===== src/rtl/pipe_controlunit.sv =====
// Pipelined RV32I(+M) control unit: ID decode, ID/EX, EX/MEM and MEM/WB control
// registers, branch resolution in EX and squash/bubble handling.
module pipe_controlunit #(
    parameter int unsigned DATA_WIDTH     = 32,
    parameter int unsigned M_EXT          = 0,
    parameter int unsigned ALU_CTRL_WIDTH = 4
) (
    input  logic                      clk_i,
    input  logic                      rst_i,
    input  logic [DATA_WIDTH-1:0]     Instr_i,
    input  logic                      StallD_i,
    input  logic                      BubbleE_i,
    input  logic                      Zero_i,
    input  logic                      Neg_i,
    input  logic                      Carry_i,
    input  logic                      Ovf_i,
    output logic [2:0]                ImmSrc_D_o,
    output logic                      Illegal_D_o,
    output logic [ALU_CTRL_WIDTH-1:0] ALUCtrl_E_o,
    output logic                      ALUSrc_E_o,
    output logic                      Load_E_o,
    output logic                      PCSrc_E_o,
    output logic                      Jalr_E_o,
    output logic                      FlushD_o,
    output logic                      MemWrite_M_o,
    output logic [1:0]                MemType_M_o,
    output logic                      MemSign_M_o,
    output logic                      RegWrite_M_o,
    output logic                      RegWrite_W_o,
    output logic [1:0]                ResultSrc_W_o
);

    localparam logic [6:0] OP_R      = 7'b0110011;
    localparam logic [6:0] OP_I      = 7'b0010011;
    localparam logic [6:0] OP_LOAD   = 7'b0000011;
    localparam logic [6:0] OP_STORE  = 7'b0100011;
    localparam logic [6:0] OP_BRANCH = 7'b1100011;
    localparam logic [6:0] OP_JAL    = 7'b1101111;
    localparam logic [6:0] OP_JALR   = 7'b1100111;
    localparam logic [6:0] OP_LUI    = 7'b0110111;
    localparam logic [6:0] OP_AUIPC  = 7'b0010111;

    localparam logic [ALU_CTRL_WIDTH-1:0] ALU_ADD    = ALU_CTRL_WIDTH'(0);
    localparam logic [ALU_CTRL_WIDTH-1:0] ALU_SUB    = ALU_CTRL_WIDTH'(1);
    localparam logic [ALU_CTRL_WIDTH-1:0] ALU_AND    = ALU_CTRL_WIDTH'(2);
    localparam logic [ALU_CTRL_WIDTH-1:0] ALU_OR     = ALU_CTRL_WIDTH'(3);
    localparam logic [ALU_CTRL_WIDTH-1:0] ALU_XOR    = ALU_CTRL_WIDTH'(4);
    localparam logic [ALU_CTRL_WIDTH-1:0] ALU_SLT    = ALU_CTRL_WIDTH'(5);
    localparam logic [ALU_CTRL_WIDTH-1:0] ALU_SLTU   = ALU_CTRL_WIDTH'(6);
    localparam logic [ALU_CTRL_WIDTH-1:0] ALU_SRL    = ALU_CTRL_WIDTH'(7);
    localparam logic [ALU_CTRL_WIDTH-1:0] ALU_SLL    = ALU_CTRL_WIDTH'(8);
    localparam logic [ALU_CTRL_WIDTH-1:0] ALU_SRA    = ALU_CTRL_WIDTH'(9);
    localparam logic [ALU_CTRL_WIDTH-1:0] ALU_PASSB  = ALU_CTRL_WIDTH'(10);
    localparam logic [ALU_CTRL_WIDTH-1:0] ALU_MUL    = ALU_CTRL_WIDTH'(11);
    localparam logic [ALU_CTRL_WIDTH-1:0] ALU_MULH   = ALU_CTRL_WIDTH'(12);
    localparam logic [ALU_CTRL_WIDTH-1:0] ALU_MULHSU = ALU_CTRL_WIDTH'(13);
    localparam logic [ALU_CTRL_WIDTH-1:0] ALU_MULHU  = ALU_CTRL_WIDTH'(14);

    typedef struct packed {
        logic [ALU_CTRL_WIDTH-1:0] alu_ctrl;
        logic                      alu_src;
        logic                      load;
        logic                      branch;
        logic                      jump;
        logic                      jalr;
        logic [2:0]                funct3;
        logic                      mem_write;
        logic [1:0]                mem_type;
        logic                      mem_sign;
        logic                      reg_write;
        logic [1:0]                result_src;
    } ex_ctl_t;

    typedef struct packed {
        logic       mem_write;
        logic [1:0] mem_type;
        logic       mem_sign;
        logic       reg_write;
        logic [1:0] result_src;
    } mem_ctl_t;

    typedef struct packed {
        logic       reg_write;
        logic [1:0] result_src;
    } wb_ctl_t;

    logic [31:0] instr;
    logic [6:0]  opcode;
    logic [2:0]  funct3;
    logic [6:0]  funct7;
    ex_ctl_t     dec;
    logic [2:0]  imm_src;
    logic        illegal;
    ex_ctl_t     ex_q;
    mem_ctl_t    mem_q;
    wb_ctl_t     wb_q;
    logic        br_cond;
    logic        pc_src;

    assign instr  = Instr_i[31:0];
    assign opcode = instr[6:0];
    assign funct3 = instr[14:12];
    assign funct7 = instr[31:25];

    // Register and upper instruction bits carry no control information.
    logic unused_instr;
    assign unused_instr = ^{instr[24:15], instr[11:7]};
    if (DATA_WIDTH > 32) begin : g_wide
        logic unused_upper;
        assign unused_upper = ^Instr_i[DATA_WIDTH-1:32];
    end

    function automatic logic [ALU_CTRL_WIDTH-1:0] alu_base(input logic [2:0] f3, input logic arith);
        case (f3)
            3'b000:  alu_base = ALU_ADD;
            3'b001:  alu_base = ALU_SLL;
            3'b010:  alu_base = ALU_SLT;
            3'b011:  alu_base = ALU_SLTU;
            3'b100:  alu_base = ALU_XOR;
            3'b101:  alu_base = arith ? ALU_SRA : ALU_SRL;
            3'b110:  alu_base = ALU_OR;
            default: alu_base = ALU_AND;
        endcase
    endfunction

    // funct3[1:0] gives the access size: 00 byte, 01 half, 10 word.
    function automatic logic [1:0] mem_size(input logic [2:0] f3);
        case (f3[1:0])
            2'b00:   mem_size = 2'b01;
            2'b01:   mem_size = 2'b10;
            default: mem_size = 2'b00;
        endcase
    endfunction

    // ID decode; illegal encodings collapse to an all-zero bubble.
    always_comb begin
        dec     = '0;
        imm_src = 3'b000;
        illegal = 1'b0;
        case (opcode)
            OP_R: begin
                dec.reg_write = 1'b1;
                if (funct7 == 7'b0000000) begin
                    dec.alu_ctrl = alu_base(funct3, 1'b0);
                end else if (funct7 == 7'b0100000 && funct3 == 3'b000) begin
                    dec.alu_ctrl = ALU_SUB;
                end else if (funct7 == 7'b0100000 && funct3 == 3'b101) begin
                    dec.alu_ctrl = ALU_SRA;
                end else if (funct7 == 7'b0000001 && M_EXT != 0 && !funct3[2]) begin
                    case (funct3[1:0])
                        2'b00:   dec.alu_ctrl = ALU_MUL;
                        2'b01:   dec.alu_ctrl = ALU_MULH;
                        2'b10:   dec.alu_ctrl = ALU_MULHSU;
                        default: dec.alu_ctrl = ALU_MULHU;
                    endcase
                end else begin
                    illegal = 1'b1;
                end
            end
            OP_I: begin
                dec.reg_write = 1'b1;
                dec.alu_src   = 1'b1;
                dec.alu_ctrl  = alu_base(funct3, instr[30]);
            end
            OP_LOAD: begin
                if (funct3 == 3'b011 || funct3[2:1] == 2'b11) begin
                    illegal = 1'b1;
                end else begin
                    dec.load       = 1'b1;
                    dec.reg_write  = 1'b1;
                    dec.alu_src    = 1'b1;
                    dec.result_src = 2'b01;
                    dec.mem_type   = mem_size(funct3);
                    dec.mem_sign   = funct3[2];
                end
            end
            OP_STORE: begin
                imm_src = 3'b001;
                if (funct3 > 3'b010) begin
                    illegal = 1'b1;
                end else begin
                    dec.mem_write = 1'b1;
                    dec.alu_src   = 1'b1;
                    dec.mem_type  = mem_size(funct3);
                end
            end
            OP_BRANCH: begin
                imm_src = 3'b010;
                if (funct3[2:1] == 2'b01) begin
                    illegal = 1'b1;
                end else begin
                    dec.branch   = 1'b1;
                    dec.alu_ctrl = ALU_SUB;
                    dec.funct3   = funct3;
                end
            end
            OP_JAL: begin
                imm_src        = 3'b100;
                dec.jump       = 1'b1;
                dec.reg_write  = 1'b1;
                dec.result_src = 2'b10;
            end
            OP_JALR: begin
                dec.jump       = 1'b1;
                dec.jalr       = 1'b1;
                dec.reg_write  = 1'b1;
                dec.alu_src    = 1'b1;
                dec.result_src = 2'b10;
            end
            OP_LUI: begin
                imm_src       = 3'b011;
                dec.reg_write = 1'b1;
                dec.alu_src   = 1'b1;
                dec.alu_ctrl  = ALU_PASSB;
            end
            OP_AUIPC: begin
                imm_src       = 3'b011;
                dec.reg_write = 1'b1;
                dec.alu_src   = 1'b1;
            end
            default: illegal = 1'b1;
        endcase
        if (illegal) begin
            dec     = '0;
            imm_src = 3'b000;
        end
    end

    // Branch condition from the ALU flags of A-B.
    always_comb begin
        br_cond = 1'b0;
        case (ex_q.funct3)
            3'b000:  br_cond = Zero_i;
            3'b001:  br_cond = !Zero_i;
            3'b100:  br_cond = Neg_i ^ Ovf_i;
            3'b101:  br_cond = !(Neg_i ^ Ovf_i);
            3'b110:  br_cond = !Carry_i;
            3'b111:  br_cond = Carry_i;
            default: br_cond = 1'b0;
        endcase
    end

    assign pc_src = (ex_q.branch & br_cond) | ex_q.jump;

    // ID/EX: a taken transfer squashes the wrong-path ID instruction.
    always_ff @(posedge clk_i or posedge rst_i) begin
        if (rst_i) begin
            ex_q <= '0;
        end else if (pc_src || BubbleE_i) begin
            ex_q <= '0;
        end else if (!StallD_i) begin
            ex_q <= dec;
        end
    end

    always_ff @(posedge clk_i or posedge rst_i) begin
        if (rst_i) begin
            mem_q <= '0;
            wb_q  <= '0;
        end else begin
            mem_q <= '{mem_write:  ex_q.mem_write,  mem_type:  ex_q.mem_type,
                       mem_sign:   ex_q.mem_sign,   reg_write: ex_q.reg_write,
                       result_src: ex_q.result_src};
            wb_q  <= '{reg_write: mem_q.reg_write, result_src: mem_q.result_src};
        end
    end

    assign ImmSrc_D_o    = imm_src;
    assign Illegal_D_o   = illegal;
    assign ALUCtrl_E_o   = ex_q.alu_ctrl;
    assign ALUSrc_E_o    = ex_q.alu_src;
    assign Load_E_o      = ex_q.load;
    assign PCSrc_E_o     = pc_src;
    assign Jalr_E_o      = ex_q.jalr;
    assign FlushD_o      = pc_src;
    assign MemWrite_M_o  = mem_q.mem_write;
    assign MemType_M_o   = mem_q.mem_type;
    assign MemSign_M_o   = mem_q.mem_sign;
    assign RegWrite_M_o  = mem_q.reg_write;
    assign RegWrite_W_o  = wb_q.reg_write;
    assign ResultSrc_W_o = wb_q.result_src;

endmodule


===== config.mk =====
export PLATFORM = ihp-sg13g2
export DESIGN_NAME = pipe_controlunit
export DESIGN_NICKNAME = d
export VERILOG_FILES = /design/src/rtl/pipe_controlunit.sv
export SDC_FILE = /design/constraint.sdc
export NUM_CORES = 1
export LEC_CHECK = 0
export ABC_AREA = 0
export BUFFER_PORTS_ARGS = -buffer_cell sg13g2_buf_4
export CAP_MARGIN = 20
export CORE_MARGIN = 25
export CORE_UTILIZATION = 31
export CTS_CLUSTER_DIAMETER = 150
export DETAILED_ROUTE_END_ITERATION = 12
export GPL_TIMING_DRIVEN = 1
export PLACE_DENSITY_LB_ADDON = 0.25
export SLEW_MARGIN = 5
export SYNTH_ARGS = -nofsm -noshare
export SYNTH_HDL_FRONTEND = slang
export SYNTH_SLANG_ARGS = --single-unit

===== constraint.sdc =====
create_clock -name clk_i -period 1.3 [get_ports clk_i]
set_input_delay 0.065 -clock clk_i [delete_from_list [all_inputs] [get_ports clk_i]]
set_output_delay 0.065 -clock clk_i [all_outputs]
set_load 0.005 [all_outputs]

==> results of run 1 <==
[power groups by stage]
| stage | sequential (mW) | clock [mW] | combinational (mW) |
|---|---|---|---|
| 6_report | 1.14 | 0.304 | 0.176 |
| 5_1_grt | 1.14 | 0.342 | 0.195 |
| 4_1_cts | 1.14 | 0.315 | 0.175 |
| 3_5_place_dp | 1.15 | 0 | 0.174 |
| 3_3_place_gp | 1.15 | 0 | 0.174 |
| 2_1_floorplan | 1.15 | 0 | 0.0937 |
[flip-flops by register name, indices dropped and copies added, names as in the netlist]
| signal | count |
|---|---|
| ex_q | 10 |
| ALUCtrl_E_o | 4 |
| MemType_M_o | 2 |
| ResultSrc_W_o | 2 |
| mem_q | 2 |
| ALUSrc_E_o | 1 |
| Jalr_E_o | 1 |
| Load_E_o | 1 |
| MemSign_M_o | 1 |
| MemWrite_M_o | 1 |
| RegWrite_M_o | 1 |
| RegWrite_W_o | 1 |
[layer usage]
layer   global-route usage (%)  up-vias
Metal5                       0        -
Metal4                       0        0
Metal3                    6.34        7
Metal2                    9.25      630
Metal1                       -      748
[stage by stage]
step                      total power, mW  hold slack (ns)
after CTS                            1.63           0.0903
after floorplan                      1.24            0.168
after global routing                 1.67           0.0957
after detailed placement             1.33            0.186
after global placement               1.33            0.184
final                                1.62           0.0953
[critical path, cell delays in order, from the launching register on]
cell      delay [ns]
dfrbpq_1        0.22
xnor2_1         0.12
xnor2_1         0.10
a221oi_1        0.18
o21ai_1         0.11
buf_2           0.12
buf_8           0.10
buf_1           0.09
nor2_2          0.06
[area by class of cell]
type | count | area, um2 | area share, %
inverter | 8 | 43.5 | 1.24
clock inverter | 1 | 5.44 | 0.155
sequential | 27 | 1320 | 37.6
clock buffer | 5 | 72.6 | 2.06
multi-input combinational | 129 | 1260 | 35.7
timing repair buffer | 64 | 816 | 23.2
[cell families (layout without fill, tap and decap cells)]
kind of cell | Yosys count | after routing | synth area share [%]
buffers and inverters | 25 | 78 | 8.38
XOR/XNOR | 5 | 5 | 2.58
AO/OA/AOI/OAI | 38 | 38 | 13.8
flip-flops | 27 | 27 | 47.0
AND/OR/NAND/NOR | 86 | 86 | 28.2
[cell usage after synthesis (5+ instances only)]
library cell and number:
and2_1 5, dfrbpq_1 27, a22oi_1 8, nand3_1 5, buf_1 10, nor2_1 15, o21ai_1 13, nand2_1 15
nor3_1 10, nor2_2 8, nor2b_1 5, inv_1 8, a21oi_1 11
[final timing paths]
kind | cells after the start | slack (ns) | end | from
min reg2reg | 0 | 0.20 | ResultSrc_W_o[0] | mem_q[0]
min in group asynchronous | 2 | 0.20 | ResultSrc_W_o[0] | rst_i
min | 3 | 0.1 | ex_q[11] | Instr_i[2]
max | 8 | 0.09 | ALUCtrl_E_o[2] | ex_q[7]
max in group asynchronous | 3 | 0.82 | ex_q[7] | rst_i
max reg2reg | 8 | 0.09 | ALUCtrl_E_o[2] | ex_q[7]
[repair_timing]
| action | CTS | global route |
|---|---|---|
| setup endpoints to repair | 0 | 10 |
| setup buffers | 0 | 2 |
| hold buffers | 0 | 0 |
==> impl_metrics.json, run 1 <==
{
  "status": "finished clean",
  "synth-seq-area-share_pct": 47.0,
  "setup_tns_ns": 0,
  "die_w_um": 145,
  "tightestPinTransition_ns": 0.296,
  "via_per_inst": 5.92,
  "crit_path_end_kind": "flop",
  "avgSynthCellArea_um2": 15.6,
  "synthCells": 181,
  "numCtsBuffers": 5,
  "syn-cell-area_mm2": 0.00282,
  "finalCriticalPeriod_ns": 1.21,
  "irDropWorstVdd_uv": 3750,
  "wl_per_cell_um": 25.1,
  "slew_violations": 0,
  "place_ws_ns": 0.0387,
  "drv_fanout": 0,
  "coreArea_mm2": 0.00858,
  "grt_max_degree": 9,
  "ios": 61,
  "yosysWarningCount": 1,
  "synth_ff_type": "dfrbpq_1",
  "setup_viol": 0,
  "worstHoldPathType": "in2reg",
  "highest_layer": "Metal4",
  "htreeDepth": 2,
  "intPower_mw": 1.36,
  "synthToLayoutAreaGrowth_pct": 24.9,
  "metal2Wirelength_mm": 3.06,
  "skew_ns": 0.00553,
  "p_clk_share_pct": 18.8,
  "start_util_pct": 32.8,
  "mostFrequentLayoutCells": "51 x buf_4, 27 x dfrbpq_1, 16 x buf_1",
  "clock_path_buffers": 2,
  "dpl-instance-area_mm2": 0.00342,
  "power.leakage_nw": 334,
  "final_layout_size_suffix_gt1_share_pct": 28.6,
  "finalNonFillerCells": 234,
  "grt_overflow": 0,
  "placedCellCount": 226,
  "cts_resized": 0,
  "p_sw_uw": 252,
  "routed-wl-metal4_um": 44,
  "fin_util_pct": 41.0,
  "grt_pass1_wl_mm": 9.24,
  "cap_viol_max_count": 0,
  "syn-num-nets": 221,
  "p_seq_share_pct": 70.3,
  "cp_data_required_time_ns": 1.37,
  "crit_type": "reg2reg",
  "drc": 0,
  "layout.nets": 275,
  "drt_iter0_drc": 61,
  "nWellTaps": 0,
  "yosysTopAreaCell": "dfrbpq_1",
  "tritoncts": "done",
  "routabilityCongestion": 0.484,
  "fin_area_mm2": 0.00352,
  "synth.area.top_cells": "dfrbpq_1 47%, o21ai_1 4.2%, nand2_1 3.9%, nor2_1 3.9%, a21oi_1 3.5%",
  "die_height_um": 145,
  "clkLatencyLatePin_ns": 0.19,
  "ant_nets": 0,
  "drt-total-wl_mm": 5.87,
  "switching_share_pct": 15.6,
  "power_density_mw_per_mm2": 459,
  "grt_pass1_vias": 1446,
  "antenna_found_initial": 0,
  "hpwl_mm": 4.88,
  "cp-start-kind": "flop",
  "path_max_fanout": 8,
  "design.die.area_mm2": 0.0211,
  "yosysTopAreaCellShare_pct": 47.0,
  "yosysUniqueCellTypes": 31,
  "root_buffer": "buf_4",
  "num-fill-cells": 555,
  "p_comb_share_pct": 10.9,
  "core.rowCount": 24,
  "portBuffers": 45,
  "vias": 1385,
  "relSlewSlack_pct": 88.2,
  "clock_sinks": 27,
  "dr.pass1.iters": 4,
  "cp.arrival_ns": 1.28,
  "grt_usage_pct": 3.82,
  "clk_pin_slew_ns": 0.05,
  "wl_metal3_mm": 2.76,
  "finalCritPeriodShare_pct": 92.9,
  "final_common_cell": "buf_4",
  "finalHoldViolCount": 0,
  "fmax_mhz": 828,
  "fin_ws_ns": 0.0924,
  "diodes": 0,
  "synth-seq-cells": 27
}
(Power assumes the default switching activity.)
==> run 2: changes to the inputs <==
--- a/config.mk
+++ b/config.mk
@@ -13,7 +13,7 @@
 export CTS_CLUSTER_DIAMETER = 150
 export DETAILED_ROUTE_END_ITERATION = 12
 export GPL_TIMING_DRIVEN = 1
-export PLACE_DENSITY_LB_ADDON = 0.25
+export PLACE_DENSITY = 0.57
 export SLEW_MARGIN = 5
 export SYNTH_ARGS = -nofsm -noshare
 export SYNTH_HDL_FRONTEND = slang
==> run 2 against run 1 <==
Fmax is 0.61% higher. Combinational power is 3% lower. Count of clock-buffer cells in the layout stayed put.
==> impl_metrics.json, run 2 (synthesis gave the netlist of run 1 again) <==
{
  "worstHoldPathType": "in2reg",
  "ios": 61,
  "skew_ns": 0.00348,
  "numCtsBuffers": 5,
  "largest_reg_flops": 10,
  "cpMaxStageDelayCell": "dfrbpq_1",
  "cp_data_required_time_ns": 1.38,
  "die_height_um": 145,
  "dr.pass1.iters": 4,
  "multiInputGateArea_mm2": 0.00126,
  "num-fill-cells": 561,
  "cap_viol_max_count": 0,
  "root_buffer": "buf_4",
  "setup_tns_ns": 0,
  "crit_top_cell": "xnor2_1",
  "finalCritPeriodShare_pct": 92.3,
  "finalCriticalPeriod_ns": 1.20,
  "cp-start-kind": "flop",
  "ant_nets": 0,
  "final_layout_size_suffix_gt1_share_pct": 27.8,
  "metal2Wirelength_mm": 2.74,
  "power_density_mw_per_mm2": 460,
  "crit_type": "reg2reg",
  "portBuffers": 45,
  "via_per_inst": 5.84,
  "fin_util_pct": 40.8,
  "mostFrequentLayoutCells": "51 x buf_4, 27 x dfrbpq_1, 18 x buf_1",
  "path_cells": "xnor2_1, xnor2_1, a221oi_1, o21ai_1, buf_4, buf_1, nor2_2",
  "status": "finished clean",
  "power.leakage_nw": 332,
  "grt_pass1_wl_mm": 9.01,
  "grt_max_degree": 9,
  "wl_metal3_mm": 2.82,
  "core.rowCount": 24,
  "cp.arrival_ns": 1.28,
  "drt-total-wl_mm": 5.65,
  "grt_pass1_vias": 1411,
  "setup_viol": 0,
  "cpPeakStageDelay_ns": 0.24,
  "coreArea_mm2": 0.00858,
  "regMostFlops": "ex_q",
  "relSlewSlack_pct": 90.6,
  "final_common_cell": "buf_4",
  "highest_layer": "Metal4",
  "power.total_mw": 1.61,
  "finalHoldViolCount": 0,
  "drc": 0,
  "cts.hold.buffers_added": 0,
  "drt_iter0_drc": 80,
  "r2r_slack_ns": 0.1,
  "die_w_um": 145,
  "path_max_fanout": 8,
  "clkLatencyLatePin_ns": 0.19,
  "routed-wl-metal4_um": 90,
  "design.die.area_mm2": 0.0211,
  "fmax_mhz": 833,
  "tightestPinTransition_ns": 0.237,
  "tritoncts": "done",
  "nWellTaps": 0,
  "wl_per_cell_um": 24.1,
  "vias": 1367,
  "diodes": 0,
  "clk_pin_slew_ns": 0.05,
  "synthToLayoutAreaGrowth_pct": 24.3,
  "drv_fanout": 0,
  "htreeDepth": 2,
  "register_area_mm2": 0.00132,
  "crit_path_end_kind": "flop",
  "antenna_found_initial": 0,
  "routabilityCongestion": 0.515,
  "clock_path_buffers": 2,
  "irDropWorstVdd_uv": 10200,
  "rsz0062_at_grt": "false",
  "hpwl_mm": 4.79,
  "slew_violations": 0,
  "grt_usage_pct": 3.76,
  "start_util_pct": 32.8,
  "clock_sinks": 27,
  "layout.nets": 275,
  "grt_overflow": 0
}
-- run 2: cell types whose count changed in the layout (fill, tap and decap cells not counted) --
| cell | delta |
|---|---|
| buf_1 | +2 |
| buf_2 | -1 |
| buf_8 | -1 |
-- run 2: final cells by class --
class	count	area share, %
Sequential cell	27	37.8
Multi-Input combinational cell	129	35.9
Timing Repair Buffer	64	22.8
Inverter	8	1.24
Clock buffer	5	2.07
Clock inverter	1	0.156
-- run 2: repair_timing --
item / 4_1_cts / 5_1_grt
setup endpoints to repair: 0 / 1
hold endpoints to repair: 0 / 0
gates resized for setup: 0 / 1
setup buffers: 0 / 0
-- run 2: routing by layer --
layer,GRT usage (%),vias to the layer above
Metal4,0,0
Metal2,8.61,600
Metal1,-,744
Metal5,0,-
Metal3,6.62,23
-- run 2: power by group --
part	switching, mW	internal, mW	total (mW)
clock network	0.159	0.144	0.303
registers	0.00359	1.13	1.14
logic	0.0858	0.0841	0.170
-- run 2: worst paths after layout --
kind                       startpoint                to  cells past startpoint
setup / recovery              ex_q[7]    ALUCtrl_E_o[2]                      7
hold / removal             Instr_i[2]          ex_q[11]                      3
setup reg to reg              ex_q[7]    ALUCtrl_E_o[2]                      7
hold reg to reg              mem_q[1]  ResultSrc_W_o[1]                      0
max in group asynchronous       rst_i           ex_q[5]                      4
min in group asynchronous       rst_i           ex_q[7]                      2
-- run 2: per-stage QoR --
step | worst slack, ns | hold slack (ns) | cell area (um2) | cells
2_1_floorplan | 0.312 | 0.168 | 2820 | 181
3_3_place_gp | 0.110 | 0.184 | 3420 | 228
3_5_place_dp | 0.116 | 0.184 | 3420 | 228
4_1_cts | 0.0880 | 0.0748 | 3490 | 234
5_1_grt | 0.00161 | 0.0781 | 3500 | 234
6_report | 0.0998 | 0.0822 | 3500 | 234
-- run 2: worst max-delay path, delay by kind of cell, from the launching register on --
| kind | cells | cell delay, ns |
|---|---|---|
| AOI/OAI and AO/OA | 2 | 0.30 |
| xor gates and xnor gates | 2 | 0.23 |
| buffers and inverters | 2 | 0.28 |
| DFF | 1 | 0.24 |
| and+or+nand+nor | 1 | 0.04 |
==> run 3: changes to the inputs <==
--- a/config.mk
+++ b/config.mk
@@ -13,6 +13,7 @@
 export CTS_CLUSTER_DIAMETER = 150
 export DETAILED_ROUTE_END_ITERATION = 12
 export GPL_TIMING_DRIVEN = 1
+export HOLD_SLACK_MARGIN = 0.03
 export PLACE_DENSITY = 0.57
 export SLEW_MARGIN = 5
 export SYNTH_ARGS = -nofsm -noshare
==> constraint.sdc (replaced) <==
create_clock -name clk_i -period 1.3 [get_ports clk_i]
set_input_delay 0 -clock clk_i [delete_from_list [all_inputs] [get_ports clk_i]]
set_output_delay 0 -clock clk_i [all_outputs]
set_load 0.005 [all_outputs]
==> run 3 against run 2 <==
Combinational power about the same. Sequential cell count unchanged. Total power up 0.45%. Worst setup slack better by 0.037 ns. Hold slack worse by 0.047 ns. Wire length up 2.1%.
==> impl_metrics.json, run 3 (synthesis gave the netlist of run 1 again) <==
{
  "cp.arrival_ns": 1.22,
  "grt_max_degree": 9,
  "switching_share_pct": 15.8,
  "hpwl_mm": 4.86,
  "finalCriticalPeriod_ns": 1.16,
  "final_common_cell": "buf_4",
  "numCtsBuffers": 5,
  "finalHoldViolCount": 0,
  "cpMaxStageDelayCell": "dfrbpq_1",
  "clkLatencyLatePin_ns": 0.19,
  "cp_data_required_time_ns": 1.36,
  "grt_overflow": 0,
  "grt_pass1_wl_mm": 9.04,
  "p_seq_share_pct": 70.2,
  "cap_viol_max_count": 0,
  "routabilityCongestion": 0.515,
  "coreArea_mm2": 0.00858,
  "die_height_um": 145,
  "p_comb_share_pct": 10.6,
  "start_util_pct": 32.8,
  "drv_fanout": 0,
  "clock_path_buffers": 2,
  "grt_pass1_vias": 1421,
  "path_max_fanout": 5,
  "cpPeakStageDelay_ns": 0.23,
  "p_sw_uw": 255,
  "path_cells": "xnor2_1, xnor2_1, a221oi_1, o21ai_1, buf_1, nor3_1",
  "largest_reg_flops": 10,
  "core.rowCount": 24,
  "whs_path_depth": 3,
  "via_per_inst": 5.76,
  "worstHoldPathType": "in2reg",
  "skew_ns": 0.00155,
  "slew_violations": 0,
  "tightestPinTransition_ns": 0.314,
  "busiest_layer": "Metal2",
  "tritoncts": "done",
  "relSlewSlack_pct": 87.5,
  "ant_nets": 0,
  "crit_path_end_kind": "flop",
  "use_metal3_pct": 6.51,
  "vias": 1342,
  "drc": 0,
  "setup_viol": 0,
  "clk_pin_slew_ns": 0.05,
  "wl_per_cell_um": 24.8,
  "antenna_found_initial": 0,
  "p_clk_share_pct": 19.2,
  "status": "finished clean",
  "drt-total-wl_mm": 5.77,
  "crit_top_cell": "xnor2_1",
  "setup_tns_ns": 0,
  "layout.nets": 274,
  "irDropWorstVdd_uv": 4370,
  "htreeDepth": 2,
  "fmax_mhz": 860,
  "crit_type": "reg2reg",
  "num-fill-cells": 558,
  "final_layout_size_suffix_gt1_share_pct": 27.9,
  "drt_iter0_drc": 72,
  "root_buffer": "buf_4",
  "cp-start-kind": "flop",
  "finalCritPeriodShare_pct": 89.5,
  "metal2_usage_pct": 8.63,
  "die_w_um": 145,
  "power.total_mw": 1.62,
  "metal4_usage_pct": 0,
  "rsz0062_at_grt": "false",
  "design.die.area_mm2": 0.0211,
  "intPower_mw": 1.36,
  "nWellTaps": 0,
  "ios": 61,
  "clock_sinks": 27,
  "synthToLayoutAreaGrowth_pct": 24.4,
  "rr_worst_depth": 6,
  "power.leakage_nw": 333,
  "portBuffers": 45,
  "regMostFlops": "ex_q",
  "diodes": 0,
  "grt_usage_pct": 3.73,
  "mostFrequentLayoutCells": "51 x buf_4, 27 x dfrbpq_1, 16 x buf_1",
  "dr.pass1.iters": 4,
  "power_density_mw_per_mm2": 462
}
## run 3: critical path: cells and delay by family, from the launching register on
family / cells / cell delay, ns
compound gates: 2 / 0.33
buf+inv: 1 / 0.15
simple gates: 1 / 0.11
flops: 1 / 0.23
xor+xnor: 2 / 0.22
## run 3: stage by stage
step                      cells  cell area [um2]  hold slack, ns  worst slack [ns]  utilization [%]
after floorplan             181             2820          0.0583             0.312                -
final                       233             3500          0.0354             0.137             40.8
after global routing        233             3500          0.0310            0.0166             40.8
after CTS                   233             3500          0.0314             0.117             40.8
after global placement      226             3400           0.184             0.132             39.7
after detailed placement    226             3400           0.184             0.140             39.7
## run 3: what timing repair did
item	CTS	global route
hold buffers	1	0
setup endpoints to repair	0	1
gates resized for setup	0	1
setup buffers	0	0
endpoints found under the hold margin	1	0
## run 3: layout make-up
cell class / instances / area, um2 / share of cell area, %
clock buffers: 5 / 72.6 / 2.07
clock inverters: 1 / 5.44 / 0.155
inverters: 8 / 43.5 / 1.24
multi-input cells: 129 / 1260 / 35.9
flip-flops and latches: 27 / 1320 / 37.8
repair buffers: 63 / 800 / 22.8
## run 3: path summary, 6_finish.rpt
check / slack [ns] / start / to
worst max-delay path: 0.14 / ex_q[7] / ALUSrc_E_o
worst min-delay path: 0.04 / StallD_i / ALUCtrl_E_o[2]
worst max register to register: 0.14 / ex_q[7] / ALUSrc_E_o
worst min register to register: 0.20 / mem_q[0] / ResultSrc_W_o[0]
max in group asynchronous: 0.92 / rst_i / RegWrite_W_o
min in group asynchronous: 0.09 / rst_i / ex_q[2]
## run 3: power by group through the flow
stage | logic (mW) | clock network (mW) | registers [mW]
finish | 0.171 | 0.310 | 1.14
floorplan | 0.0937 | 0 | 1.15
CTS | 0.173 | 0.318 | 1.14
global placement | 0.170 | 0 | 1.15
global route | 0.192 | 0.344 | 1.13
detailed placement | 0.170 | 0 | 1.15
## run 3: per-layer routing
layer	share of wire, %	wire (um)
Metal2	50	2870
Metal3	49	2850
Metal4	0.90	52
Metal5	0	0
